$ cat config.mk
export PLATFORM = asap7
export DESIGN_NAME = traffic_light_monitor_flat
export DESIGN_NICKNAME = d
export VERILOG_FILES = /design/src/rtl/traffic_light_pkg.sv /design/src/rtl/traffic_light_monitor_if.sv /design/src/rtl/tl_phase_decode.sv /design/src/rtl/traffic_light_monitor.sv /design/src/flat_wrapper.sv
export SDC_FILE = /design/constraint.sdc
export NUM_CORES = 1
export LEC_CHECK = 0
export BUFFER_PORTS_ARGS = -buffer_cell BUFx2_ASAP7_75t_R
export CAP_MARGIN = 20
export CORE_UTILIZATION = 49
export CORNER = TC
export DETAILED_ROUTE_END_ITERATION = 16
export PLACE_DENSITY = 0.77
export RECOVER_POWER = 25
export SYNTH_ARGS = -nofsm -noshare
export SYNTH_HDL_FRONTEND = slang
export SYNTH_SLANG_ARGS = --single-unit
export TNS_END_PERCENT = 10
$ cat constraint.sdc
# times in ps, capacitances in fF
create_clock -name clk -period 210 [get_ports clk]
set_input_delay 31.5 -clock clk [delete_from_list [all_inputs] [get_ports clk]]
set_output_delay 31.5 -clock clk [all_outputs]
set_load 3 [all_outputs]
$ cat src/rtl/traffic_light_pkg.sv
// rtl/traffic_light_pkg.sv - shared phase encoding, fault indices and transition rules
package traffic_light_pkg;

  typedef enum logic [1:0] {
    DARK   = 2'd0,
    GREEN  = 2'd1,
    YELLOW = 2'd2,
    RED    = 2'd3
  } phase_t;

  localparam int FLT_PATTERN = 0;
  localparam int FLT_TRANS   = 1;
  localparam int FLT_STUCK   = 2;

  // Only meaningful for from != to; every change not listed as forbidden is allowed.
  function automatic logic legal_transition(phase_t from, phase_t to);
    logic ok;
    ok = 1'b1;
    if (from == YELLOW && to == GREEN)  ok = 1'b0;
    if (from == RED    && to == YELLOW) ok = 1'b0;
    if (from == DARK   && to == RED)    ok = 1'b0;
    return ok;
  endfunction

endpackage

$ cat src/rtl/traffic_light_monitor_if.sv
// rtl/traffic_light_monitor_if.sv - lamp input and status outputs of the light monitor
interface traffic_light_monitor_if #(
  parameter int CNT_W = 8
);
  import traffic_light_pkg::*;

  logic [0:2]       leds;
  logic             clr_fault;
  phase_t           phase;
  logic [CNT_W-1:0] phase_cnt;
  logic [CNT_W-1:0] last_len;
  logic             len_valid;
  logic             walk;
  logic             fault;
  logic [2:0]       fault_code;

  modport master (
    output leds, clr_fault,
    input  phase, phase_cnt, last_len, len_valid, walk, fault, fault_code
  );

  modport slave (
    input  leds, clr_fault,
    output phase, phase_cnt, last_len, len_valid, walk, fault, fault_code
  );

endinterface

$ cat src/rtl/tl_phase_decode.sv
// rtl/tl_phase_decode.sv - one-hot lamp pattern to phase, flags multi-hot patterns
module tl_phase_decode
  import traffic_light_pkg::*;
(
  input  logic [0:2] leds,
  output phase_t     phase,
  output logic       illegal_pattern
);

  always_comb begin
    phase           = DARK;
    illegal_pattern = 1'b0;
    case (leds)
      3'b000:  phase = DARK;
      3'b100:  phase = GREEN;
      3'b010:  phase = YELLOW;
      3'b001:  phase = RED;
      default: illegal_pattern = 1'b1;
    endcase
  end

endmodule

$ cat src/rtl/traffic_light_monitor.sv
// rtl/traffic_light_monitor.sv - passive phase timer, fault flagger and walk enable
module traffic_light_monitor
  import traffic_light_pkg::*;
#(
  parameter int CNT_W     = 8,
  parameter int MAX_PHASE = 200,
  parameter int WALK_DLY  = 4
) (
  input  logic                  clk,
  input  logic                  rst_n,
  traffic_light_monitor_if.slave mon
);

  localparam logic [CNT_W-1:0] CNT_SAT  = '1;
  localparam logic [CNT_W-1:0] CNT_ONE  = CNT_W'(1);
  localparam logic [CNT_W-1:0] STUCK_AT = CNT_W'(MAX_PHASE - 1);
  localparam logic [CNT_W-1:0] WALK_AT  = CNT_W'(WALK_DLY);

  phase_t           dec_phase;
  logic             illegal;

  phase_t           phase_q, phase_d;
  logic [CNT_W-1:0] cnt_q, cnt_d;
  logic [CNT_W-1:0] last_q, last_d;
  logic             lv_q, lv_d;
  logic [2:0]       fc_q, fc_d;
  logic [2:0]       fault_ev;
  logic             changed;

  tl_phase_decode u_decode (
    .leds            (mon.leds),
    .phase           (dec_phase),
    .illegal_pattern (illegal)
  );

  always_comb begin
    phase_d  = phase_q;
    cnt_d    = (cnt_q == CNT_SAT) ? cnt_q : cnt_q + CNT_ONE;
    last_d   = last_q;
    lv_d     = 1'b0;
    fault_ev = 3'b000;
    changed  = !illegal && (dec_phase != phase_q);

    if (changed) begin
      phase_d = dec_phase;
      cnt_d   = CNT_ONE;
      last_d  = cnt_q;
      lv_d    = 1'b1;
    end

    fault_ev[FLT_PATTERN] = illegal;
    fault_ev[FLT_TRANS]   = changed && !legal_transition(phase_q, dec_phase);
    // Fires only on the step into MAX_PHASE, so saturation never re-triggers it.
    fault_ev[FLT_STUCK]   = !changed && (phase_q != DARK) && (cnt_q == STUCK_AT);

    fc_d = (mon.clr_fault ? 3'b000 : fc_q) | fault_ev;
  end

  always_ff @(posedge clk or negedge rst_n) begin
    if (!rst_n) begin
      phase_q <= DARK;
      cnt_q   <= '0;
      last_q  <= '0;
      lv_q    <= 1'b0;
      fc_q    <= 3'b000;
    end else begin
      phase_q <= phase_d;
      cnt_q   <= cnt_d;
      last_q  <= last_d;
      lv_q    <= lv_d;
      fc_q    <= fc_d;
    end
  end

  assign mon.phase      = phase_q;
  assign mon.phase_cnt  = cnt_q;
  assign mon.last_len   = last_q;
  assign mon.len_valid  = lv_q;
  assign mon.fault_code = fc_q;
  assign mon.fault      = |fc_q;
  assign mon.walk       = (phase_q == RED) && (cnt_q >= WALK_AT);

endmodule

$ cat src/flat_wrapper.sv
// flat-port wrapper written by rule: the top's interface ports become plain ports
module traffic_light_monitor_flat import traffic_light_pkg::*;
#(
  parameter int CNT_W     = 8,
  parameter int MAX_PHASE = 200,
  parameter int WALK_DLY  = 4
)
  (clk, rst_n, mon_leds, mon_clr_fault, mon_phase, mon_phase_cnt, mon_last_len, mon_len_valid, mon_walk, mon_fault, mon_fault_code);
  traffic_light_monitor_if #(.CNT_W(CNT_W)) mon_i ();
  input  logic clk;
  input  logic rst_n;
  input wire logic [$bits(mon_i.leds)-1:0] mon_leds;
  input wire logic [$bits(mon_i.clr_fault)-1:0] mon_clr_fault;
  output wire logic [$bits(mon_i.phase)-1:0] mon_phase;
  output wire logic [$bits(mon_i.phase_cnt)-1:0] mon_phase_cnt;
  output wire logic [$bits(mon_i.last_len)-1:0] mon_last_len;
  output wire logic [$bits(mon_i.len_valid)-1:0] mon_len_valid;
  output wire logic [$bits(mon_i.walk)-1:0] mon_walk;
  output wire logic [$bits(mon_i.fault)-1:0] mon_fault;
  output wire logic [$bits(mon_i.fault_code)-1:0] mon_fault_code;
  assign mon_i.leds = mon_leds;
  assign mon_i.clr_fault = mon_clr_fault;
  assign mon_phase = mon_i.phase;
  assign mon_phase_cnt = mon_i.phase_cnt;
  assign mon_last_len = mon_i.last_len;
  assign mon_len_valid = mon_i.len_valid;
  assign mon_walk = mon_i.walk;
  assign mon_fault = mon_i.fault;
  assign mon_fault_code = mon_i.fault_code;
  traffic_light_monitor #(.CNT_W(CNT_W), .MAX_PHASE(MAX_PHASE), .WALK_DLY(WALK_DLY)) u_core (.clk(clk), .rst_n(rst_n), .mon(mon_i));
endmodule
* Yosys cells after proc, flatten, opt, wreduce, memory -nomap -nowiden
Cells that the tools add are included.
Word-level totals: bits in registers 22, bits of input ports 6, output and inout bits 24
Operators by class: add/subtract/negate cells 1, order comparisons 1, equality and inequality tests 12, muxes and demuxes 9, bitwise logic cells 1, reductions and logical operators 15
Operator list (count):
- $eq A8 B8 Y1 const B | 2
- $mux W8 | 2
- $add A8 B1 Y8 const B | 1
- $eq A2 B2 Y1 const B | 4
- $ge A8 B3 Y1 const B | 1
- $logic_and A1 B1 Y1 | 8
- $pmux W2 S3 | 1
- $mux W1 | 5
- $reduce_or A4 Y1 | 1
- $eq A3 B1 Y1 const B | 1
- $eq A3 B2 Y1 const B | 1
- $eq A3 B3 Y1 const B | 1
- $logic_not A3 Y1 | 1
- $mux W3 | 1
- $or A3 B3 Y3 | 1
- $reduce_or A3 Y1 | 1
- $eq A2 B1 Y1 const B | 1
- $logic_not A1 Y1 | 2
- $logic_not A2 Y1 | 1
- $ne A2 B1 Y1 const B | 1
- $ne A2 B2 Y1 | 1
- $reduce_bool A2 Y1 | 1

* Logic depth before layout (Yosys ltp)
depth in word-level cells 10, mapped depth 7, gate-level depth less buffers 5

* Cells and area by module
Synthesis repeated with hierarchy kept, for this count alone.
Unflattened totals: cells, all modules 119, area, all modules 18.181 µm²
Modules (own cells, without submodules):
- traffic_light_monitor | times used 1, cells an instance 114, area each 17.409 µm²
- tl_phase_decode | times used 1, cells an instance 5, area each 0.773 µm²

* Worst setup path after synthesis
No wires, ideal clock.
kind flip-flop to flip-flop, start point reg u_core.phase_q[1], in the netlist u_core.mon.phase[1], end point reg u_core.last_q[0], in the netlist u_core.mon.last_len[0], arrival time 215.4 ps, required time 184.0 ps, slack -31.4 ps, cell stages (with the launch flop) 8, buffers on the path 2, period minus slack after synthesis 241.4 ps, path through DFFASRHQNx1 -> BUFx4f -> NAND2x1 -> AO21x1 -> AND3x4 -> INVx5 -> BUFx12f -> AOI21x1
On the way: word-level cells in the longest chain between the ends 2
Ends and longest elaborated chain:
- from (decl) | line traffic_light_monitor.sv:22 | phase_t phase_q, phase_d;
- from (signal assigned) | line traffic_light_monitor.sv:67 | phase_q <= phase_d;
- $ne A2 B2 Y1 | line traffic_light_monitor.sv:42 | changed = !illegal && (dec_phase != phase_q);
- $logic_and A1 B1 Y1 | line traffic_light_monitor.sv:42
- named net u_core.changed | line traffic_light_monitor.sv:28 | logic changed;
- to (signal assigned) | line traffic_light_monitor.sv:69 | last_q <= last_d;
- to (decl) | line traffic_light_monitor.sv:24 | logic [CNT_W-1:0] last_q, last_d;
The timed path passes the listed nets, and every way through them passes these cells. A chain may end at the register's enable or synchronous reset.

* Worst setup path in the final report
start point reg u_core.cnt_q[3], in the netlist u_core.mon.phase_cnt[3], end point out mon_walk
On the way: word-level cells in the longest chain between the ends 2
Ends and longest elaborated chain:
- from (decl) | line traffic_light_monitor.sv:23 | logic [CNT_W-1:0] cnt_q, cnt_d;
- from (signal assigned) | line traffic_light_monitor.sv:68 | cnt_q <= cnt_d;
- $ge A8 B3 Y1 | line traffic_light_monitor.sv:81 | assign mon.walk = (phase_q == RED) && (cnt_q >= WALK_AT);
- $logic_and A1 B1 Y1 | line traffic_light_monitor.sv:81
- to (decl) | line flat_wrapper.sv:18 | output wire logic [$bits(mon_i.walk)-1:0] mon_walk;
No other way between the ends.

==> run metrics <==
Via Count 1400; DP Cell Count 236; power share of the combinational group between 40% and 50%; Bufs and invs on worst path 3; reg2reg end u_core.mon.phase_cnt[6]; failing checks negative setup slack; Synth top area share between 40% and 50%; status finished, violations left; Sw Share 36.4%; Net Sw Power about 0.15 mW; DRC viols 0; M4 WL about 32 µm; worst-skew pair later-pin latency 47 ps; Ant. Diodes 0; vias in the first global route around 1400; Distinct cells, synth 32; critical path data arrival time 240 ps; most common cell after layout, fill and taps aside BUFx3; Post-Place Worst Slack -13.6 ps; first-pass GRT wire length between 600 and 700 µm; num ports 30; Final Wtd Congestion 0.494; most frequent cells in the layout BUFx3 (26), BUFx2 (22), DFFASRHQNx1 (22), TIEHIx1 (22), INVx1 (20); share of layout cells above drive strength 1 48.5%; Max stage delay on crit path 66 ps; cell count after synthesis 126; Avg Cell Area, Syn 0.140 µm²; Worst Hold Class in2async; Warnings, synthesis 1; FMAX approximately 3.7 GHz; Post-Synthesis Cell Area 17.7 µm²; Die Ht 8.01 µm; power consumption 0.408 mW; DRT Pass-1 Iters 2; Final Max Tran Viols 0; DR iter-0 viols 24; H-tree depth 1; Top FF cell, synth DFFASRHQNx1; Top cell by count, worst path BUFx3; CTS tree done; endpoints failing hold 0; FF-to-FF Start u_core.mon.phase_cnt[3]; Initial Utilization 52.5%; Cell Chain, Critical Path BUFx3 > AND3x1 > AND4x1 > OR3x1 > INVx1 > BUFx3; post-route M2 wirelength 137 µm; die width 8.01 µm; Seq/Total Area, Yosys between 40 and 50%; TritonCTS Buffers 3; final setup fails 25; clock power share roughly 17%; Synth area leader DFFASRHQNx1; area delta synth->final 43.9%; CP max-delay cell DFFASRHQNx1; fin cells 246; Worst VDD drop 5.23 mV; post-route ant nets 0; Clock Skews roughly 3.9 ps; CTS Buffer Depth 2; Via density 5.69; CTS root buffer BUFx2; largest net degree at the start of global routing 23; # nets final between 200 and 250; r2r setup slk -34 ps; clk sinks 22; Flop pwr share approximately 35%; RSZ-0062 raised after global routing yes; pwr/cell area 16000 mW/mm²; Max-cap violations 0; number of I/O port buffers 29; WL final 368 µm; PnR worst setup slack -62.0 ps; Post-DP HPWL 278 µm; CORE AREA ~34 µm²; WHS around 3.5 ps; Startpoint Class flop; Setup CP Type reg2out; CP Capture Type primary output; async set-reset flop share out of synthesis 100%; cell family with most CP delay simple AND/OR/NAND/NOR gates; FP Rows 21; max_slew headroom 69.2%; clock slew at reported path FFs 36 ps; post-layout minimum cycle time 272 ps; Worst-Margin Slew 98.6 ps; ranking of synthesized cells by area DFFASRHQNx1 (47%), INVx1 (6.9%), AND4x2 (5.3%); gr usage total under 10%; FF+latch count, synth 22; Worst Path Required 179 ps; M3 Wirelength 185 µm; leak pwr ~22 nW; final period utilization 130%; die area 64.1 µm²; Worst Reg2Reg Path Length in Cells 5; global route overflow 0; Pint between 0.2 and 0.3 mW; WL/cell 1.50 µm; Worst Path Max Fanout 2
-- metrics by stage --
stage                     instance area [µm²]  util (%)  TNS (ps)
after global routing                     25.5      75.6      -591
after global placement                   23.3      69.2     -92.2
after floorplan                          18.6         -      -398
after CTS                                25.0      74.3      -378
after detailed placement                 23.3      69.2      -163
final                                    25.5      75.6      -445
-- area by class of cell --
class	instances	area, µm²
tie cells	22	0.962
clock buffers	4	0.394
repair buffers	60	5.85
fillers	166	8.22
multi-input cells	65	7.03
well taps	42	1.22
flip-flops and latches	22	8.34
inverters	31	1.66
-- registers in the layout, summed over array words and instances (netlist names) --
| register | cells |
|---|---|
| u_core.mon.last_len | 8 |
| u_core.mon.phase_cnt | 8 |
| u_core.mon.fault_code | 3 |
| u_core.mon.phase | 2 |
| u_core.mon.len_valid | 1 |
-- how the worst max path moves through the flow --
stage,start,endpoint,slack (ps),cells past startpoint
after floorplan,u_core.mon.phase[0],u_core.mon.last_len[0],-28,6
after global placement,u_core.mon.phase_cnt[3],mon_walk,-10,6
after detailed placement,u_core.mon.phase[1],u_core.mon.phase_cnt[0],-14,5
after CTS,u_core.mon.phase_cnt[3],mon_walk,-64,6
after global routing,u_core.mon.phase_cnt[3],mon_walk,-70,6
final,u_core.mon.phase_cnt[3],mon_walk,-62,6
-- power groups by stage --
| stage | clock network (mW) | registers [mW] | logic (mW) |
|---|---|---|---|
| 2_1_floorplan | 0 | 0.148 | 0.111 |
| 3_5_place_dp | 0 | 0.145 | 0.169 |
| 3_3_place_gp | 0 | 0.144 | 0.167 |
| 4_1_cts | 0.0687 | 0.141 | 0.189 |
| 6_report | 0.0672 | 0.141 | 0.200 |
| 5_1_grt | 0.0716 | 0.142 | 0.208 |
-- cells in the mapped netlist (all sizes together), types with 4 or more instances --
cell type,number
OA21,5
AND3,8
NAND2,5
DFFASRHQN,22
OA211,4
AOI21,8
AND4,10
INV,31
AO21,5
OR3,8
BUF,7
-- what timing repair did --
action	4_1_cts	5_1_grt
setup endpoints to repair	29	30
endpoints found under the hold margin	22	0
pin swaps	17	8
resized for setup	33	10
hold buffers	1	0
setup buffers	4	2
-- kinds of logic (layout without fill, tap and decap cells) --
logic type	after synthesis	count (layout)	share of synthesized area (%)
buffers and inverters	38	95	12.9
adder cells (fa/ha/maj)	1	1	0.742
AO/OA/AOI/OAI	27	27	17.4
other	1	22	0.247
XOR/XNOR	1	1	0.989
AND/OR/NAND/NOR	36	36	20.5
flip-flops	22	22	47.2
-- routing by layer --
layer / vias up / part of all wire, % / track usage [%]
M1: 548 / - / -
M5: 0 / 3.3 / 2.24
M7: - / 0 / 0
M6: 0 / 0 / 0
M2: 734 / 37 / 15.7
M3: 96 / 50 / 14.8
M4: 22 / 8.7 / 1.70
No activity file was read; power rests on OpenSTA's default activity.
